### config.mk
export PLATFORM = asap7
export DESIGN_NAME = multicycle_main_fsm
export DESIGN_NICKNAME = d
export VERILOG_FILES = /design/src/rtl/ctrl_pkg.sv /design/src/rtl/opcode_classifier.sv /design/src/rtl/multicycle_main_fsm.sv
export SDC_FILE = /design/constraint.sdc
export NUM_CORES = 1
export LEC_CHECK = 0
export BUFFER_PORTS_ARGS = -buffer_cell BUFx2_ASAP7_75t_R
export CORE_AREA = 1 1 5.1 5.3
export CORNER = BC
export CTS_CLUSTER_DIAMETER = 10
export DETAILED_ROUTE_END_ITERATION = 7
export DIE_AREA = 0 0 6.1 6.3
export PLACE_DENSITY_LB_ADDON = 0.2
export SETUP_SLACK_MARGIN = 10.0
export SLEW_MARGIN = 10
export SYNTH_ARGS = -nofsm -noshare
export SYNTH_HDL_FRONTEND = slang
export SYNTH_SLANG_ARGS = --single-unit
export TNS_END_PERCENT = 100
### constraint.sdc
# times in ps, capacitances in fF
create_clock -name clk -period 420 [get_ports clk]
set_clock_uncertainty 5 [all_clocks]
set_input_delay 42 -clock clk [delete_from_list [all_inputs] [get_ports clk]]
set_output_delay 42 -clock clk [all_outputs]
set_load 5 [all_outputs]
### src/rtl/ctrl_pkg.sv
// Shared encodings for the multicycle RV32I main control FSM: states, opcodes,
// ALUOp values, datapath mux selects and the decoded instruction class.
package ctrl_pkg;

    localparam int STATE_WIDTH = 4;

    typedef enum logic [STATE_WIDTH-1:0] {
        S_RESET    = 4'd0,
        S_FETCH    = 4'd1,
        S_DECODE   = 4'd2,
        S_MEMADR   = 4'd3,
        S_MEMREAD  = 4'd4,
        S_MEMWB    = 4'd5,
        S_MEMWRITE = 4'd6,
        S_EXEC_R   = 4'd7,
        S_EXEC_I   = 4'd8,
        S_ALUWB    = 4'd9,
        S_JAL      = 4'd10,
        S_BEQ      = 4'd11
    } state_t;

    localparam logic [6:0] OP_LOAD  = 7'b0000011;
    localparam logic [6:0] OP_STORE = 7'b0100011;
    localparam logic [6:0] OP_RTYPE = 7'b0110011;
    localparam logic [6:0] OP_ITYPE = 7'b0010011;
    localparam logic [6:0] OP_JAL   = 7'b1101111;
    localparam logic [6:0] OP_BEQ   = 7'b1100011;

    localparam logic [1:0] ALUOP_ADD   = 2'b00;
    localparam logic [1:0] ALUOP_SUB   = 2'b01;
    localparam logic [1:0] ALUOP_FUNCT = 2'b10;

    localparam logic [1:0] RES_ALUOUT    = 2'b00;
    localparam logic [1:0] RES_DATA      = 2'b01;
    localparam logic [1:0] RES_ALURESULT = 2'b10;

    localparam logic [1:0] SRCA_PC    = 2'b00;
    localparam logic [1:0] SRCA_OLDPC = 2'b01;
    localparam logic [1:0] SRCA_RS1   = 2'b10;

    localparam logic [1:0] SRCB_RS2  = 2'b00;
    localparam logic [1:0] SRCB_IMM  = 2'b01;
    localparam logic [1:0] SRCB_FOUR = 2'b10;

    typedef enum logic [2:0] {
        CLS_MEM     = 3'd0,
        CLS_RTYPE   = 3'd1,
        CLS_ITYPE   = 3'd2,
        CLS_JAL     = 3'd3,
        CLS_BEQ     = 3'd4,
        CLS_ILLEGAL = 3'd5
    } instr_class_t;

endpackage

### src/rtl/opcode_classifier.sv
// Maps a 7-bit RV32I opcode onto the instruction class that picks the
// DECODE successor; loads and stores share one class until MEMADR.
module opcode_classifier
    import ctrl_pkg::*;
#(
    parameter int OP_WIDTH = 7
) (
    input  logic [OP_WIDTH-1:0] op_i,
    output instr_class_t        cls_o
);

    always_comb begin
        cls_o = CLS_ILLEGAL;
        case (op_i)
            OP_LOAD,
            OP_STORE: cls_o = CLS_MEM;
            OP_RTYPE: cls_o = CLS_RTYPE;
            OP_ITYPE: cls_o = CLS_ITYPE;
            OP_JAL:   cls_o = CLS_JAL;
            OP_BEQ:   cls_o = CLS_BEQ;
            default:  cls_o = CLS_ILLEGAL;
        endcase
    end

endmodule

### src/rtl/multicycle_main_fsm.sv
// Main control FSM of the multicycle RV32I core: sequences the shared ALU,
// memory and register file and stalls while memory is not ready.
module multicycle_main_fsm
    import ctrl_pkg::*;
#(
    parameter int OP_WIDTH     = 7,
    parameter int ALU_OP_WIDTH = 2
) (
    input  logic                    clk,
    input  logic                    rst_n,
    input  logic [OP_WIDTH-1:0]     op,
    input  logic                    zero,
    input  logic                    mem_ready,
    output logic                    pc_write,
    output logic                    adr_src,
    output logic                    mem_write,
    output logic                    ir_write,
    output logic [1:0]              result_src,
    output logic [1:0]              alu_src_a,
    output logic [1:0]              alu_src_b,
    output logic [ALU_OP_WIDTH-1:0] alu_op,
    output logic                    reg_write,
    output logic                    illegal_op
);

    state_t       state_q;
    state_t       state_d;
    instr_class_t instr_cls;
    logic         pc_update;
    logic         branch;

    opcode_classifier #(
        .OP_WIDTH (OP_WIDTH)
    ) u_classifier (
        .op_i  (op),
        .cls_o (instr_cls)
    );

    always_ff @(posedge clk or negedge rst_n) begin
        if (!rst_n) begin
            state_q <= S_RESET;
        end else begin
            state_q <= state_d;
        end
    end

    always_comb begin
        state_d    = state_q;
        adr_src    = 1'b0;
        mem_write  = 1'b0;
        ir_write   = 1'b0;
        result_src = RES_ALUOUT;
        alu_src_a  = SRCA_PC;
        alu_src_b  = SRCB_RS2;
        alu_op     = ALU_OP_WIDTH'(ALUOP_ADD);
        reg_write  = 1'b0;
        illegal_op = 1'b0;
        pc_update  = 1'b0;
        branch     = 1'b0;

        case (state_q)
            S_RESET: state_d = S_FETCH;
            S_FETCH: begin
                // PC and IR only move on the cycle the fetch actually completes
                alu_src_b  = SRCB_FOUR;
                result_src = RES_ALURESULT;
                ir_write   = mem_ready;
                pc_update  = mem_ready;
                state_d    = mem_ready ? S_DECODE : S_FETCH;
            end
            S_DECODE: begin
                alu_src_a = SRCA_OLDPC;
                alu_src_b = SRCB_IMM;
                case (instr_cls)
                    CLS_MEM:   state_d = S_MEMADR;
                    CLS_RTYPE: state_d = S_EXEC_R;
                    CLS_ITYPE: state_d = S_EXEC_I;
                    CLS_JAL:   state_d = S_JAL;
                    CLS_BEQ:   state_d = S_BEQ;
                    default: begin
                        illegal_op = 1'b1;
                        state_d    = S_FETCH;
                    end
                endcase
            end
            S_MEMADR: begin
                alu_src_a = SRCA_RS1;
                alu_src_b = SRCB_IMM;
                state_d   = op[5] ? S_MEMWRITE : S_MEMREAD;
            end
            S_MEMREAD: begin
                adr_src = 1'b1;
                state_d = mem_ready ? S_MEMWB : S_MEMREAD;
            end
            S_MEMWB: begin
                result_src = RES_DATA;
                reg_write  = 1'b1;
                state_d    = S_FETCH;
            end
            S_MEMWRITE: begin
                adr_src   = 1'b1;
                mem_write = 1'b1;
                state_d   = mem_ready ? S_FETCH : S_MEMWRITE;
            end
            S_EXEC_R: begin
                alu_src_a = SRCA_RS1;
                alu_src_b = SRCB_RS2;
                alu_op    = ALU_OP_WIDTH'(ALUOP_FUNCT);
                state_d   = S_ALUWB;
            end
            S_EXEC_I: begin
                alu_src_a = SRCA_RS1;
                alu_src_b = SRCB_IMM;
                alu_op    = ALU_OP_WIDTH'(ALUOP_FUNCT);
                state_d   = S_ALUWB;
            end
            S_ALUWB: begin
                reg_write = 1'b1;
                state_d   = S_FETCH;
            end
            S_JAL: begin
                // PC takes the target from ALUOut while the ALU forms OldPC+4 for rd
                alu_src_a = SRCA_OLDPC;
                alu_src_b = SRCB_FOUR;
                pc_update = 1'b1;
                state_d   = S_ALUWB;
            end
            S_BEQ: begin
                alu_src_a = SRCA_RS1;
                alu_src_b = SRCB_RS2;
                alu_op    = ALU_OP_WIDTH'(ALUOP_SUB);
                branch    = 1'b1;
                state_d   = S_FETCH;
            end
            default: state_d = S_FETCH;
        endcase
    end

    assign pc_write = pc_update | (branch & zero);

endmodule

==> results by group, run 1 <==
Run status
  – Status: completed

Route
  – DRC viols: 0
  – Vias: 723
  – Routed WL per cell: 1.30 um
  – Post-DRT Antenna Nets: 0
  – TritonRoute pass-1 iters: 2
  – Aggregate routed wire length: 164 um
  – Vias per cell: 5.74
  – Drt initial violations: 8

Yosys
  – Syn Inst Count: 70
  – Synthesis Warnings: 1
  – Synth Area per Inst: 0.113 um^2
  – Netlist cell types: 26
  – Predominant post-synthesis flop cell: DFFASRHQNx1
  – Fraction of registers with async set/reset: 100%
  – Synthesis-stage register bit count: 4
  – Cell area after synthesis: 7.92 um^2
  – Register area share after synthesis: 19.2%

Placement
  – Port-buffer cells: 24
  – HPWL after DPL: 136 um
  – Cells after DPL: 123
  – Routability cong.: 0.471
  – Setup WS pre-CTS: 205 ps
  – Placement-stage cell area: 10.2 um^2

Die
  – Core Area: 16.4 um^2
  – I/O pins: 25
  – DIE WIDTH: 6.10 um
  – Die Footprint: 38.4 um^2
  – Starting Density: 48.3%
  – Chip Height: 6.30 um
  – Row cnt: 15

Clocking
  – CTS tree: built
  – Clock buffer depth: 2
  – Clock latency on the worst-skew pair: 25 ps
  – Clock slew at reported path FFs: 8 ps
  – Hold-fix buffers at CTS: 0
  – CTS resizes: 0
  – H-tree depth: 1
  – Clk root buf: BUFx2
  – Setup bufs post-CTS: 0
  – CTS Sinks: 4
  – Num CTS Buffers: 3

GRT
  – Overflow after GRT: 0
  – Largest net degree at the start of global routing: 15
  – Total GRT Usage: 5.62%
  – Global-route wire length before repair: 279 um
  – Vias in the first global route: 693

Worst setup path
  – Crit-path max FO: 11
  – Startpoint Class: register
  – Setup CP Type: register to output port
  – Worst Path Required: 373 ps
  – Crit path DAT: 197 ps
  – CP Capture Type: output port

Power and ir drop
  – Pwr Density: 16200 mW/mm^2
  – P_leak: 6.34 nW
  – Worst vdd ir: 3.17 mV
  – Total power draw: 0.168 mW

Timing
  – Final period util: 58.1%
  – Setup TNS: 0 ps
  – WHS: 5.19 ps
  – Min Tclk post-route: 244 ps
  – Max Transition Viols Final: 0
  – Unrepaired setup endpoints after global routing: false
  – Setup WS post-layout: 176 ps
  – Final Hold Vio Count: 0
  – Worst slew pin tran: 70.6 ps
  – Fmax: 4100 MHz
  – Max transition margin: 77.9%
  – Endpoints failing setup: 0

Cells and area
  – Share of cells above drive strength 1: 59.4%
  – Core Util, Final: 63.5%
  – Layout area overhead: 31.5%
  – Layout Nets: 109
  – Most flops, register: state_q
  – Regs by FF count: state_q: 4 flops
  – # diodes: 0
  – Filler-free cell count of the finished design: 126
  – Post-route design area: 10.4 um^2
  – Max FFs per register: 4

Min path
  – Worst min path class: input pin to async pin

Job
  – Maxcap violations: 0
-- final timing paths --
path,start,to,slack [ps],cells past startpoint
max,state_q[0],pc_write,176,5
min,rst_n,state_q[0],5,1
max reg2reg,state_q[2],state_q[2],237,4
min reg2reg,state_q[3],state_q[0],53,1
max in group asynchronous,rst_n,state_q[3],394,1
min in group clk,op[5],state_q[2],45,3
-- cells in the mapped netlist, drive strengths merged (2+ instances only) --
cell	n	share of area, %
INV	8	5.2
AND3	9	10
AO21	5	5.5
AND5	4	5.9
AND4	5	6.8
OA21	6	7.7
DFFASRHQN	4	19
OA211	2	2.9
OR2	2	2.2
AND2	10	11
NOR2	2	2.2
BUF	4	6.1
-- power breakdown --
part           leakage, nW  total, mW  switching, mW  internal, mW
Sequential           0.442     0.0366         0.0167        0.0199
Combinational         5.77      0.117         0.0614        0.0552
Clock                0.130     0.0151        0.00575       0.00940
-- cell usage in the layout (no fill, tap or decap), types with 2 or more instances in the layout --
cell / n
AND3x1: 8
OA21x2: 6
BUFx2: 27
OA211x2: 2
AO21x1: 5
OR2x2: 2
AND5x1: 4
AND4x1: 3
AND2x2: 10
NOR2x1: 2
INVx1: 7
TIEHIx1: 4
AND4x2: 2
DFFASRHQNx1: 4
-- cells by family after synthesis --
group,Yosys count,synth area share [%]
simple gates,34,41.1
compound gates,18,26.0
buf+inv,12,11.2
flops,4,19.2
xor+xnor,1,2.03
other cells,1,0.552
-- metal layers --
metal,vias up,track usage [%],wire length (um)
M6,0,0,0
M1,303,-,-
M3,43,11.5,82
M2,369,10.2,54
M5,0,2.61,5
M7,-,0,0
M4,8,3.21,22
-- area by class of cell --
| class | count | area [um^2] |
|---|---|---|
| Fill cell | 114 | 5.99 |
| Multi-Input combinational cell | 53 | 5.47 |
| Timing Repair Buffer | 24 | 1.75 |
| Sequential cell | 4 | 1.52 |
| Tap cell | 30 | 0.875 |
| Inverter | 8 | 0.408 |
| Clock buffer | 3 | 0.219 |
| Tie cell | 4 | 0.175 |
-- critical path, cell delays in order, from the launching register on --
cell and delay [ps]:
DFFASRHQNx1 63, INVx1 20, AND2x2 21, AND3x2 24, AO221x2 24, BUFx2 19
Power figures use the tool's default switching activity.
==> run 2: changes to the inputs <==
- CORE_AREA: 1 1 5.1 5.3 -> not set
- CORE_MARGIN: not set -> 1
- CORE_UTILIZATION: not set -> 43
- DIE_AREA: 0 0 6.1 6.3 -> not set
- clock period: 420 -> 219 ps (I/O delays scaled with it)
==> run 2 against run 1 <==
Register-to-register slack got worse by 180 ps. Clock power grew 89%. Largest cell class unchanged. First-iteration DRC count increased to 4.6 times the previous value.
==> results by group, run 2 (same netlist as run 1, synthesis figures left out) <==
Worst setup path
  – Worst Path Required: 192 ps
  – CP max stage delay: 41 ps
  – Crit path DAT: 170 ps
  – Startpoint Class: register
  – Worst path slowest cell: DFFASRHQNx1
  – Setup CP Type: register to output port
  – Crit-path max FO: 8
  – CP Capture Type: output port
  – Critical-path cell list: BUFx6f, AND2x2, AND3x2, AO221x2, BUFx2

Timing
  – Final period util: 89.9%
  – Final Hold Vio Count: 0
  – Fmax: 5080 MHz
  – Max Transition Viols Final: 0
  – Worst slew pin tran: 35.0 ps
  – Setup WS post-layout: 22.1 ps
  – Unrepaired setup endpoints after global routing: false
  – Setup TNS: 0 ps
  – Endpoints failing setup: 0
  – Max transition margin: 89.0%
  – Min Tclk post-route: 197 ps

GRT
  – Global-route wire length before repair: 298 um
  – Vias in the first global route: 784
  – Overflow after GRT: 0
  – Total GRT Usage: 5.60%
  – Largest net degree at the start of global routing: 11

Clocking
  – Clock slew at reported path FFs: 7 ps
  – Clk root buf: BUFx2
  – CTS Sinks: 4
  – H-tree depth: 1
  – CTS tree: built
  – Clock buffer depth: 2
  – Clock latency on the worst-skew pair: 25 ps
  – Num CTS Buffers: 3

Route
  – Vias: 798
  – Drt initial violations: 37
  – DRC viols: 0
  – Aggregate routed wire length: 184 um
  – Post-DRT Antenna Nets: 0
  – Vias per cell: 5.87
  – TritonRoute pass-1 iters: 2
  – Routed WL per cell: 1.35 um

Power and ir drop
  – Pwr Density: 31400 mW/mm^2
  – Internal: 0.187 mW
  – Sw Share: 47.6%
  – Clock power frac: 8.0%
  – Comb pwr share: 79.0%
  – Seq pwr share: 13.0%
  – P_leak: 7.56 nW
  – Net Switching: 0.170 mW
  – Worst vdd ir: 9.14 mV

Cells and area
  – Layout Nets: 119
  – Post-route design area: 11.4 um^2
  – Most common cell after layout, fill and taps aside: BUFx2
  – Max FFs per register: 4
  – Most flops, register: state_q
  – Core Util, Final: 66.7%
  – Filler-free cell count of the finished design: 136
  – Layout area overhead: 43.6%
  – Most frequent cells in the layout: BUFx2 (29), AND2x2 (10), AND3x1 (8), INVx1 (7)
  – Share of cells above drive strength 1: 63.2%
  – Regs by FF count: state_q: 4 flops
  – # diodes: 0

Die
  – Chip Height: 6.29 um
  – Starting Density: 46.4%
  – DIE WIDTH: 6.29 um
  – Core Area: 17.1 um^2
  – Row cnt: 15
  – I/O pins: 25
  – Die Footprint: 39.6 um^2

Placement
  – Placement-stage cell area: 10.4 um^2
  – Port-buffer cells: 24
  – Setup WS pre-CTS: 35.9 ps
  – HPWL after DPL: 143 um
  – Routability cong.: 0.481
  – Cells after DPL: 125

Min path
  – Worst min path class: input pin to async pin

Run status
  – Status: completed

Job
  – Maxcap violations: 0
-- run 2: cell count changes in the layout (fill, tap and decap cells not counted) --
cell    delta
BUFx3      +6
BUFx2      +2
BUFx6f     +2
-- run 2: final timing paths --
path                                  from         end  slack, ps  cells past startpoint
worst max-delay path            state_q[1]    pc_write         22                      5
worst min-delay path                 rst_n  state_q[3]          9                      3
min in group clk                     op[5]  state_q[2]         24                      3
max in group asynchronous            rst_n  state_q[1]        189                      3
worst min register to register  state_q[3]  state_q[0]         65                      3
worst max register to register  state_q[2]  state_q[1]         60                      4
-- run 2: per-layer routing --
layer | vias to the layer above | track usage [%] | wire length [um]
M1 | 323 | - | -
M2 | 416 | 10.1 | 63
M3 | 42 | 12.2 | 100
M4 | 17 | 1.34 | 9
M5 | 0 | 3.48 | 11
M6 | 0 | 0 | 0
M7 | - | 0 | 0
-- run 2: final cells by class --
cell class,count,area [um^2]
sequential,4,1.52
multi-input combinational,53,5.47
clock buffer,3,0.219
inverter,8,0.408
tap,30,0.875
tie,4,0.175
fill,110,5.69
timing repair buffer,34,2.71
-- run 2: repair_timing --
item                                    4_1_cts  5_1_grt
endpoints found under the hold margin         4        0
endpoints found under the setup margin        1        2
gates resized for setup                       0        0
hold buffers                                  2        0
setup buffers                                 3        3
-- run 2: per-stage QoR --
stage / hold WS (ps) / power [mW]
6_report: 8.99 / 0.357
5_1_grt: 9.01 / 0.368
4_1_cts: 9.18 / 0.346
3_5_place_dp: 14.3 / 0.304
3_3_place_gp: 13.8 / 0.302
2_1_floorplan: -0.00350 / 0.261
-- run 2: worst max-delay path: cells and delay by family, from the launching register on --
family	cells	cell delay (ps)
AOI/OAI and AO/OA	1	24
buffers and inverters	2	37
DFF	1	41
and+or+nand+nor	2	42
-- run 2: power by group through the flow --
stage               logic [mW]  registers (mW)  clock network [mW]
finish                   0.282          0.0464              0.0285
global route             0.290          0.0472              0.0302
CTS                      0.261          0.0558              0.0283
detailed placement       0.243          0.0609                   0
global placement         0.241          0.0605                   0
floorplan                0.215          0.0456                   0
==> run 3: changes to the inputs <==
- MAX_ROUTING_LAYER: not set -> M5
==> run 3 against run 2 <==
Wire length rose by 0.54%. Clock power is essentially flat. Combinational power barely moved. Non-clock buffer count stayed put. Worst setup slack improved by 0.23 ps. Largest cell class unchanged. Cell count did not move. Clock-buffer cell count unchanged. First-iteration DRC count down 65%. Flip-flop and latch count unchanged.
==> results by group, run 3 (same netlist as run 1, synthesis figures left out) <==
Run status
  – Status: completed

Clocking
  – Clk root buf: BUFx2
  – CTS Sinks: 4
  – CTS resizes: 0
  – Clock latency on the worst-skew pair: 25 ps
  – Clock slew at reported path FFs: 7 ps
  – Clock buffer depth: 2
  – Num CTS Buffers: 3
  – CTS tree: built
  – H-tree depth: 1

GRT
  – Overflow after GRT: 0
  – Global-route wire length before repair: 303 um
  – Largest net degree at the start of global routing: 11
  – Total GRT Usage: 7.29%
  – Vias in the first global route: 797

Timing
  – Final Hold Vio Count: 0
  – Setup TNS: 0 ps
  – WHS: 9.04 ps
  – Endpoints failing setup: 0
  – Final period util: 89.8%
  – Max Transition Viols Final: 0
  – Max transition margin: 88.2%
  – Unrepaired setup endpoints after global routing: false
  – Min Tclk post-route: 197 ps
  – Fmax: 5080 MHz
  – Worst slew pin tran: 37.9 ps

Placement
  – Port-buffer cells: 24
  – Routability cong.: 0.532
  – HPWL after DPL: 143 um

Route
  – Routed WL per cell: 1.36 um
  – Post-DRT Antenna Nets: 0
  – DRC viols: 0
  – Vias per cell: 5.81
  – Aggregate routed wire length: 185 um
  – TritonRoute pass-1 iters: 2
  – Drt initial violations: 13
  – Vias: 790

Worst setup path
  – Worst path slowest cell: DFFASRHQNx1
  – RR Endpoint: state_q[1]
  – R2R depth: 4
  – Crit path DAT: 170 ps
  – Buf+Inv Stages, Crit Path: 2
  – Worst path top cell family by delay: buffers and inverters
  – Setup CP Type: register to output port
  – CP Capture Type: output port
  – CP max stage delay: 41 ps
  – Crit-path max FO: 10
  – R2R setup slack: 58 ps
  – Startpoint Class: register
  – Critical-path cell list: BUFx3, NOR2x1, AND3x1, AO221x2, BUFx2
  – Worst r2r src: state_q[3]
  – Worst Path Required: 192 ps

Cells and area
  – Layout Nets: 119
  – Share of cells above drive strength 1: 63.2%
  – Most frequent cells in the layout: BUFx2 (29), AND2x2 (10), AND3x1 (8), INVx1 (7)
  – Most flops, register: state_q
  – Regs by FF count: state_q: 4 flops
  – Max FFs per register: 4
  – Most common cell after layout, fill and taps aside: BUFx2
  – FF+latch area: 1.52 um^2
  – Fillcell total: 114
  – Layout area overhead: 43.6%
  – # diodes: 0
  – Area of the multi-input gates: 5.47 um^2

Power and ir drop
  – Total power draw: 0.357 mW
  – Pwr Density: 31400 mW/mm^2
  – Worst vdd ir: 7.08 mV
  – P_leak: 7.56 nW

Die
  – Starting Density: 46.4%
  – I/O pins: 25
  – Chip Height: 6.29 um
  – Die Footprint: 39.6 um^2
  – Row cnt: 15
  – Core Area: 17.1 um^2
  – DIE WIDTH: 6.29 um

Min path
  – Worst min path class: input pin to async pin

Job
  – Maxcap violations: 0
## run 3: cell counts in the layout (fill, tap and decap cells not counted)
No cell type changed its count.
## run 3: cell type report
type | count | share of cell area [%]
Clock buffer | 3 | 1.92
Inverter | 8 | 3.59
Multi-Input combinational cell | 53 | 48.1
Sequential cell | 4 | 13.3
Tap cell | 30 | 7.69
Tie cell | 4 | 1.54
Timing Repair Buffer | 34 | 23.8
## run 3: worst max-delay path by stage
stage / startpoint / end / slack [ps] / depth (start not counted)
3_3_place_gp: state_q[2] / alu_op[1] / 39 / 4
6_report: state_q[0] / pc_write / 22 / 5
5_1_grt: state_q[0] / pc_write / 17 / 5
4_1_cts: state_q[1] / pc_write / 10 / 4
3_5_place_dp: state_q[2] / alu_op[1] / 36 / 4
2_1_floorplan: state_q[0] / pc_write / 50 / 4
## run 3: where the power goes
part           switching [mW]  total [mW]  internal (mW)
clock network          0.0105      0.0285         0.0180
registers             0.00868      0.0468         0.0381
logic                   0.151       0.282          0.131
total                   0.170       0.357          0.187
## run 3: through the flow
stage | cells | setup slack [ps] | area (um^2) | utilization (%)
2_1_floorplan | 73 | 50.4 | 8.05 | -
3_3_place_gp | 125 | 39.2 | 10.4 | 60.8
3_5_place_dp | 125 | 36.1 | 10.4 | 60.8
4_1_cts | 133 | 10.1 | 11.1 | 64.8
5_1_grt | 136 | 17.0 | 11.4 | 66.7
6_report | 136 | 22.3 | 11.4 | 66.7
## run 3: what timing repair did
action | CTS | global route
endpoints found under the setup margin | 1 | 1
setup buffers | 3 | 3
hold buffers | 2 | 0
endpoints found under the hold margin | 4 | 0
## run 3: tightest hold or removal path: cells and delay by family
family | cells | cell delay (ps)
buf+inv | 3 | 37
## run 3: layer usage
| layer | routed length, um | GRT usage (%) | vias up |
|---|---|---|---|
| M7 | 0 | - | - |
| M6 | 0 | - | 0 |
| M5 | 10 | 3.06 | 0 |
| M4 | 8 | 1.03 | 19 |
| M3 | 102 | 12.8 | 45 |
| M2 | 63 | 10.1 | 403 |
| M1 | - | - | 323 |
